--- src/rtl/pipeline_hazard_ctrl.sv ---
// Pipeline hazard controller: stall/bubble/redirect flush generation plus a context-switch drain FSM.
// Optional build macro HAZARD_WATCHDOG_EN adds a sticky stall watchdog on stall_o[0].
module pipeline_hazard_ctrl #(
    parameter int NUM_STAGES     = 4,
    parameter int REDIRECT_DEPTH = 2,
    parameter int RESUME_CYC     = 2,
    parameter int WDOG_LIMIT     = 1024
) (
    input  logic                  clk,
    input  logic                  rst,
    input  logic [NUM_STAGES-1:0] stall_req,
    input  logic                  redirect,
    input  logic                  ctx_req,
    input  logic                  ctx_keep_fetch,
    input  logic                  drain_pending,
    output logic [NUM_STAGES-1:0] stall_o,
    output logic [NUM_STAGES-1:0] flush_o,
    output logic                  ctx_busy,
    output logic                  ctx_ack,
    output logic                  stall_timeout
);

    typedef enum logic [1:0] {IDLE, DRAIN, FLUSH, RESUME} state_e;

    localparam int CNT_W    = (RESUME_CYC > 1) ? $clog2(RESUME_CYC) : 1;
    localparam int CNT_LOAD = (RESUME_CYC > 0) ? RESUME_CYC - 1 : 0;

    state_e            state_q, state_d;
    logic [CNT_W-1:0]  cnt_q, cnt_d;
    logic [NUM_STAGES-1:0] stall_prop;
    logic              drain_fl0, flush_all, hold_fetch;

    // An older stalled register holds every younger register behind it.
    for (genvar i = 0; i < NUM_STAGES; i++) begin : g_prop
        assign stall_prop[i] = |stall_req[NUM_STAGES-1:i];
    end

    always_ff @(posedge clk or posedge rst) begin
        if (rst) begin
            state_q <= IDLE;
            cnt_q   <= '0;
        end else begin
            state_q <= state_d;
            cnt_q   <= cnt_d;
        end
    end

    always_comb begin
        state_d    = state_q;
        cnt_d      = cnt_q;
        ctx_ack    = 1'b0;
        drain_fl0  = 1'b0;
        flush_all  = 1'b0;
        hold_fetch = 1'b0;
        case (state_q)
            IDLE: if (ctx_req) state_d = DRAIN;
            DRAIN: begin
                drain_fl0 = ~ctx_keep_fetch;
                if (!drain_pending && stall_req == '0) state_d = FLUSH;
            end
            FLUSH: begin
                flush_all = 1'b1;
                ctx_ack   = 1'b1;
                if (RESUME_CYC > 0) begin
                    state_d = RESUME;
                    cnt_d   = CNT_W'(CNT_LOAD);
                end else begin
                    state_d = IDLE;
                end
            end
            RESUME: begin
                hold_fetch = 1'b1;
                if (cnt_q == '0) state_d = IDLE;
                else             cnt_d   = cnt_q - 1'b1;
            end
            default: state_d = IDLE;
        endcase
    end

    // Bubbles are derived from the final hold vector, so a RESUME fetch hold
    // also drops a bubble into register 1.
    always_comb begin
        stall_o    = stall_prop;
        stall_o[0] = stall_prop[0] | hold_fetch;
        if (flush_all) stall_o = '0;
        flush_o = '0;
        for (int i = 1; i < NUM_STAGES; i++)
            flush_o[i] = stall_o[i-1] & ~stall_o[i];
        for (int i = 0; i < NUM_STAGES; i++)
            if (i < REDIRECT_DEPTH) flush_o[i] = flush_o[i] | redirect;
        flush_o[0] = flush_o[0] | drain_fl0;
        if (flush_all) flush_o = '1;
    end

    assign ctx_busy = (state_q != IDLE);

`ifdef HAZARD_WATCHDOG_EN
    localparam int WD_W = $clog2(WDOG_LIMIT + 1);

    logic [WD_W-1:0] wd_q, wd_d;
    logic            tout_q;

    always_comb begin
        wd_d = wd_q;
        if (!stall_o[0])                     wd_d = '0;
        else if (wd_q != WD_W'(WDOG_LIMIT))  wd_d = wd_q + 1'b1;
    end

    always_ff @(posedge clk or posedge rst) begin
        if (rst) begin
            wd_q   <= '0;
            tout_q <= 1'b0;
        end else begin
            wd_q <= wd_d;
            if (wd_d == WD_W'(WDOG_LIMIT)) tout_q <= 1'b1;
        end
    end

    assign stall_timeout = tout_q;
`else
    assign stall_timeout = 1'b0;
`endif

endmodule

--- config.mk ---
export PLATFORM = ihp-sg13g2
export DESIGN_NAME = pipeline_hazard_ctrl
export DESIGN_NICKNAME = d
export VERILOG_FILES = /design/src/rtl/pipeline_hazard_ctrl.sv
export SDC_FILE = /design/constraint.sdc
export NUM_CORES = 1
export LEC_CHECK = 0
export BUFFER_PORTS_ARGS = -buffer_cell sg13g2_buf_2
export CORE_AREA = 18 18 81 84
export DETAILED_ROUTE_END_ITERATION = 8
export DIE_AREA = 0 0 99 102
export GPL_ROUTABILITY_DRIVEN = 0
export PLACE_DENSITY_LB_ADDON = 0.15
export SLEW_MARGIN = 20
export SYNTH_ARGS = -nofsm -noshare
export SYNTH_HDL_FRONTEND = slang
export SYNTH_SLANG_ARGS = --single-unit
--- constraint.sdc ---
create_clock -name clk -period 1.8 [get_ports clk]
set_clock_uncertainty 0.2 [all_clocks]
set_input_delay 0 -clock clk [delete_from_list [all_inputs] [get_ports clk]]
set_output_delay 0 -clock clk [all_outputs]
set_load 0.01 [all_outputs]
==> reports/metrics.csv, run 1 <==
metric,value,unit
total stage count of the critical path,5,
"Seq/Total Area, Yosys",35.1,%
Buffers & Inverters on Critical Path,2,
outcome,finished clean,
VDD IR-drop max,2270,uV
Crit path max-delay family,buffers and inverters,
CORE AREA,4010,sq um
first-pass GRT wire length,2.19,mm
Vias per Instance,4.75,
initial core utilization,10.5,%
Mean Syn Cell Area,12.0,sq um
share of the synthesized area in the top cell type,35.1,%
Yosys warnings,1,
Post-Syn Nets,45,
Synth area leaders,"dfrbpq_1, nor2_1, o21ai_1",
Worst setup startpoint,state_q[1],
final period utilization,93.5,%
TritonCTS Buffers,3,
Crit path largest cell delay,420,ps
most frequent CP cell,dlygate4sd3_1,
Peak Freq,0.594,GHz
drt drc,0,
Worst Setup End Kind,register,
antenna violations before repair,0,
CTS tree,done,
TNS Setup,0,ps
worst skew pair latency,130,ps
Post-CTS Setup Inserts,0,
post-layout minimum cycle time,1680,ps
Iteration-0 DRC Markers,22,
Post-Synthesis Cells,35,
largest net degree at the start of global routing,8,
Post-Syn Area,419,sq um
Power Dens Cells,267,nW/um^2
Critical Path AT,1500,ps
Crit-path slowest cell,dlygate4sd3_1,
worst flop-to-flop path endpoint,state_q[1],
Final Max Tran Viols,0,
clock root cell,buf_2,
Total Wirelength,1.39,mm
internal reg-to-reg setup slack,120,ps
Vias,304,
CP Cell Sequence,"nand2b_1, nor3_1, dlygate4sd3_1, a21o_1, dlygate4sd3_1",
"flops & latches, synth",3,
RSZ-0062 raised after global routing,no,
Die Y,102,microns
std cell rows,17,
LEAKAGE,204,nW
CTS sink count,3,
Final Hold Vio Count,0,
max-cap viol count,0,
Worst-path clk slew,30,ps
Die W,99,microns
cts repair resizes,0,
antenna cells,0,
"area leader, netlist",dfrbpq_1,
final hold slack,6.91,ps
Final setup viols,0,
io pins,21,
Setup CP Type,register to register,
Routed Antenna Nets,0,
grt ovf,0,
Non-Filler Instances,64,
Hold Path Class,input port to output port,
CP required,1610,ps
measured slew at the worst slew-check pin,196,ps
total global-route track usage,2.16,%
area delta synth->final,74.5,%
max-fanout violation count,0,
port buffer count,19,
n_taps,0,
Clock Tree Buf Depth,2,
cells on worst reg2reg path,5,
drt pass-1 iters,2,
Synth cell types,15,
Worst setup SP type,register,
Layout Nets,75,
# placed instances,53,
Die ar.,10100,sq um
CP Capture Point,state_q[1],
worst flop-to-flop path startpoint,state_q[1],
max_slew headroom,92.2,%
share of layout cells above drive strength 1,35.9,%
DR WL/cell,21.7,microns
Worst Path Max Fanout,7,
H-tree depth,1,
vias in the first global route,349,
worst register-to-register path: stages (launching register included):
cell and delay, ps:
dfrbpq_1 220, nand2b_1 120, nor3_1 130, dlygate4sd3_1 420, a21o_1 110, dlygate4sd3_1 370
state kept, by name (all words and copies together) (netlist names):
signal,flops
cnt_q,1
state_q,2
cells in the final DEF, fill, tap and decap left out:
master | netlist | layout
dfrbpq_1 | 3 | 3
nor2b_1 | 1 | 1
nor3_2 | 1 | 1
buf_2 | 0 | 22
tielo | 1 | 1
dlygate4sd3_1 | 0 | 7
or2_1 | 1 | 1
nand2b_1 | 2 | 2
o21ai_1 | 4 | 4
and2_1 | 1 | 1
nor2_1 | 7 | 7
a21o_1 | 2 | 2
a221oi_1 | 1 | 1
inv_1 | 6 | 7
a21oi_1 | 3 | 3
nor3_1 | 1 | 1
synth_stat cells:
library cell  number
nor3_1             1
inv_1              6
dfrbpq_1           3
nor2_1             7
a21o_1             2
buf_1              1
nor3_2             1
and2_1             1
o21ai_1            4
nand2b_1           2
nor2b_1            1
or2_1              1
a221oi_1           1
tielo              1
a21oi_1            3
cells by family after synthesis:
kind of cell | count (synthesis) | synth area share (%)
AO/OA/AOI/OAI | 10 | 24.7
buffers and inverters | 7 | 9.52
flip-flops | 3 | 35.1
other | 1 | 1.73
AND/OR/NAND/NOR | 14 | 29.0
where the power goes:
part,internal (mW),switching [mW]
clock network,0.0341,0.0198
registers,0.0949,0.00268
logic,0.0257,0.0181
total,0.155,0.0407
per-layer routing:
| layer | GRT usage (%) | wire length, microns | vias up |
|---|---|---|---|
| Metal1 | - | - | 170 |
| Metal2 | 5.83 | 792 | 132 |
| Metal3 | 3.08 | 591 | 2 |
| Metal4 | 0 | 4 | 0 |
| Metal5 | 0 | 0 | - |
worst min path at each step:
stage | start | endpoint | slack (ps) | depth (start not counted)
floorplan | stall_req[3] | flush_o[3] | -130 | 1
global placement | ctx_keep_fetch | flush_o[0] | 2 | 3
detailed placement | ctx_keep_fetch | flush_o[0] | -1 | 3
CTS | redirect | flush_o[0] | 10 | 4
global route | redirect | flush_o[0] | 30 | 4
finish | redirect | flush_o[1] | 7 | 4
metrics by stage:
step	power [mW]	util, %	area, sq um	worst slack (ps)
finish	0.196	18.2	731	117
global route	0.206	18.2	731	3.72
CTS	0.197	18.2	731	155
detailed placement	0.133	14.6	584	861
global placement	0.134	14.6	584	846
floorplan	0.114	-	419	952
repair_timing:
action,in CTS,in global routing
setup endpoints to repair,0,0
hold buffers,7,0
endpoints found under the hold margin,6,0
final cells by class:
| class | instances | area [sq um] |
|---|---|---|
| inverter | 6 | 32.7 |
| sequential | 3 | 147 |
| timing repair buffer | 26 | 287 |
| fill | 317 | 3280 |
| clock inverter | 1 | 5.44 |
| clock buffer | 3 | 27.2 |
| multi-input combinational | 24 | 225 |
| tie | 1 | 7.26 |
Note: power is estimated with default switching activity, not from simulation.
==> run 2, diff against run 1 <==
PLACE_DENSITY = 0.37   (was default)
PLACE_DENSITY_LB_ADDON = default   (was 0.15)
==> run 2 against run 1 <==
Against the previous run:
- fmax grew 0.96%
- largest power group unchanged
- count of clock-buffer cells in the layout unchanged
- highest routed layer is now Metal3
- critical endpoint unchanged
- routed wire length shrank 1.9%
- critical path depth is the same
==> reports/metrics.csv, run 2 (synthesis gave the netlist of run 1 again) <==
metric,value,unit
Metal3 Use GR,3.08,%
DR WL/cell,21.3,microns
largest net degree at the start of global routing,8,
Post-CTS Setup Inserts,0,
Multi-input gate area,225,sq um
TNS Setup,0,ps
hold buffer count at CTS,7,
Hold Path Class,input port to output port,
Setup CP Type,register to register,
CTS sink count,3,
Worst-path clk slew,40,ps
Die ar.,10100,sq um
Routed Antenna Nets,0,
H-tree depth,1,
Die Y,102,microns
max-fanout violation count,0,
Metal2 usage,5.45,%
Reg with most FFs,state_q,
Worst Path Max Fanout,7,
CP required,1630,ps
drt pass-1 iters,2,
"Core Util, Final",18.2,%
first-pass GRT wire length,2.13,mm
io pins,21,
Metal4 usage,0,%
antenna cells,0,
Iteration-0 DRC Markers,6,
share of layout cells above drive strength 1,35.9,%
worst skew pair latency,140,ps
std cell rows,17,
max-cap viol count,0,
Clock Tree Buf Depth,2,
Final setup viols,0,
CORE AREA,4010,sq um
Layout fillers,301,
area delta synth->final,74.5,%
cts repair resizes,0,
GR peak layer,Metal2,
final period utilization,92.6,%
Vias,301,
LEAKAGE,207,nW
initial core utilization,10.5,%
Final Hold Vio Count,0,
Total Wirelength,1.36,mm
Peak Freq,0.600,GHz
antenna violations before repair,0,
Worst Setup End Kind,register,
vias in the first global route,329,
Final HPWL DP,1.08,mm
port buffer count,19,
post-layout minimum cycle time,1670,ps
outcome,finished clean,
max_slew headroom,91.9,%
Power Dens Cells,275,nW/um^2
total global-route track usage,2.08,%
TritonCTS Buffers,3,
"commonest non-fill, non-tap cell in the layout",buf_2,
drt drc,0,
Largest regs,"state_q x2, cnt_q x1",
grt ovf,0,
CTS tree,done,
max reg flops,2,
Vias per Instance,4.70,
FF/Latch Area,147,sq um
n_taps,0,
VDD IR-drop max,2940,uV
Critical Path AT,1490,ps
clock root cell,buf_2,
Final Max Tran Viols,0,
Die W,99,microns
measured slew at the worst slew-check pin,204,ps
Layout Nets,75,
Worst setup SP type,register,
"leading cell types in the layout, fill and taps excluded","buf_2, inv_1, nor2_1, dlygate4sd3_1, o21ai_1",
RSZ-0062 raised after global routing,no,
[run 2: cell counts in the layout (fill, tap and decap cells not counted)]
No cell type changed its count.
[run 2: final timing paths]
| check | start | end | slack, ps | cells past startpoint |
|---|---|---|---|---|
| max in group asynchronous | rst | state_q[0] | 1090 | 3 |
| min reg2reg | cnt_q | cnt_q | 140 | 2 |
| min | redirect | flush_o[1] | 10 | 4 |
| min in group asynchronous | rst | state_q[1] | 290 | 3 |
| max reg2reg | state_q[1] | state_q[1] | 130 | 5 |
| max | state_q[1] | state_q[1] | 130 | 5 |
[run 2: area by class of cell]
class | count | share of cell area (%)
repair buffers | 26 | 39.2
tie cells | 1 | 0.993
multi-input cells | 24 | 30.8
clock buffers | 3 | 3.72
inverters | 6 | 4.47
clock inverters | 1 | 0.744
flip-flops and latches | 3 | 20.1
[run 2: worst max-delay path, cell delays in order (launching register included)]
cell,delay [ps]
dfrbpq_1,220
nand2b_1,130
nor3_1,130
dlygate4sd3_1,410
a21o_1,100
dlygate4sd3_1,360
[run 2: where the power goes]
part,total [mW],internal [mW],switching (mW)
combinational,0.0443,0.0257,0.0186
sequential,0.0974,0.0948,0.00269
clock,0.0590,0.0342,0.0246
total,0.201,0.155,0.0459
[run 2: stage by stage]
stage	total power [mW]	instances	area (sq um)	hold slack (ps)	setup WS, ps
after global placement	0.134	53	584	-5.82	852
final	0.201	64	731	12.0	133
after detailed placement	0.134	53	584	-6.06	852
after floorplan	0.114	35	419	-129	952
after CTS	0.202	64	731	12.9	130
after global routing	0.214	64	731	30.3	50.8
[run 2: per-layer routing]
layer | share of wire (%) | routed length (microns)
Metal2 | 62 | 851
Metal3 | 38 | 511
Metal4 | 0 | 0
Metal5 | 0 | 0
==> run 3, diff against run 2 <==
PLACE_DENSITY = 0.38   (was 0.37)
clock period = 1.44 ns   (was 1.8 ns; I/O delays follow)
==> run 3 against run 2 <==
Against the previous run:
- non-clock buffer count grew 1
- critical path type is now input port to register
- largest cell class unchanged
- clock power rose by 20%
- worst hold slack got worse by 7.9 ps
- highest routed layer is now Metal4
==> reports/metrics.csv, run 3 (synthesis gave the netlist of run 1 again) <==
metric,value,unit
Critical Path AT,1150,ps
initial core utilization,10.5,%
Die Y,102,microns
worst skew pair latency,140,ps
clock root cell,buf_2,
Vias per Instance,4.71,
most frequent CP cell,dlygate4sd3_1,
Final HPWL DP,1.10,mm
Final Power,0.250,mW
vias in the first global route,324,
Crit path largest cell delay,410,ps
io pins,21,
CORE AREA,4010,sq um
total global-route track usage,2.10,%
CP Cell Sequence,"dlygate4sd3_1, buf_2, nor3_2, a221oi_1, dlygate4sd3_1",
n_taps,0,
max-fanout violation count,0,
dpl cell area,584,sq um
Reg with most FFs,state_q,
area delta synth->final,78.4,%
post-layout minimum cycle time,1320,ps
Worst Path Max Fanout,6,
CTS tree,done,
share of layout cells above drive strength 1,35.4,%
Crit-path slowest cell,dlygate4sd3_1,
Final Hold Vio Count,0,
drt drc,0,
Worst Setup End Kind,register,
Total Wirelength,1.34,mm
std cell rows,17,
Non-Filler Instances,65,
max-cap viol count,0,
Worst-path clk slew,30,ps
Die W,99,microns
cts repair resizes,0,
VDD IR-drop max,932,uV
"Core Util, Final",18.6,%
Largest regs,"state_q x2, cnt_q x1",
TNS Setup,0,ps
Routed Antenna Nets,0,
Worst setup SP type,input port,
CTS sink count,3,
Die ar.,10100,sq um
NetSw,0.0547,mW
Power Dens Cells,335,nW/um^2
TritonCTS Buffers,3,
antenna violations before repair,0,
DR WL/cell,20.6,microns
RSZ-0062 raised after global routing,no,
"leading cell types in the layout, fill and taps excluded","buf_2, dlygate4sd3_1, inv_1, nor2_1, o21ai_1",
final period utilization,91.9,%
pre-CTS setup slack,496,ps
Post-CTS Setup Inserts,0,
Buffers & Inverters on Critical Path,3,
Crit path max-delay family,buffers and inverters,
max_slew headroom,92.5,%
Hold Path Class,input port to output port,
drt pass-1 iters,3,
Int Power,0.195,mW
Vias,306,
Comb pwr share,22.8,%
# placed instances,53,
Switching Fraction,21.9,%
cell area after layout,748,sq um
internal reg-to-reg setup slack,130,ps
final hold slack,4.13,ps
max reg flops,2,
LEAKAGE,205,nW
Iteration-0 DRC Markers,33,
Layout Nets,76,
measured slew at the worst slew-check pin,188,ps
CP required,1260,ps
Peak Freq,0.755,GHz
Flop pwr share,48.8,%
grt ovf,0,
hold buffer count at CTS,8,
Final Max Tran Viols,0,
"commonest non-fill, non-tap cell in the layout",buf_2,
Setup WS post-layout,116,ps
port buffer count,19,
Final setup viols,0,
Clock Tree Buf Depth,2,
Layout fillers,306,
first-pass GRT wire length,2.14,mm
H-tree depth,1,
outcome,finished clean,
clock power share,28.4,%
largest net degree at the start of global routing,8,
Setup CP Type,input port to register,
antenna cells,0,
==> run 3: cell types whose count changed in the layout (fill, tap and decap cells not counted), sizes merged <==
cell | previous run | this run
dlygate4sd3 | 7 | 8
==> run 3: worst paths after layout <==
path                              startpoint    endpoint  cells past startpoint
max in group asynchronous                rst       cnt_q                      3
worst max-delay path            stall_req[1]  state_q[0]                      5
worst max register to register    state_q[1]  state_q[0]                      4
worst min register to register         cnt_q       cnt_q                      2
min in group asynchronous                rst  state_q[1]                      3
worst min-delay path                redirect  flush_o[1]                      4
==> run 3: area by class of cell <==
type	instances	area (sq um)	area share [%]
inverters	6	32.7	4.37
clock buffers	3	27.2	3.64
tie cells	1	7.26	0.971
multi-input cells	24	225	30.1
repair buffers	27	303	40.5
clock inverters	1	5.44	0.728
flip-flops and latches	3	147	19.7
==> run 3: worst min-delay path: stages <==
cell	delay (ps)
buf_2	60
inv_1	30
o21ai_1	40
buf_2	80
==> run 3: layer usage <==
metal	global-route usage, %	vias up	wire length, microns
Metal5	0	-	0
Metal4	0	0	3
Metal3	2.27	2	437
Metal2	6.58	132	899
Metal1	-	172	-
==> run 3: power by group through the flow <==
stage	sequential [mW]	combinational [mW]	clock [mW]
6_report	0.122	0.0571	0.0710
5_1_grt	0.123	0.0634	0.0791
4_1_cts	0.122	0.0581	0.0721
3_5_place_dp	0.123	0.0440	0
3_3_place_gp	0.123	0.0448	0
2_1_floorplan	0.122	0.0208	0
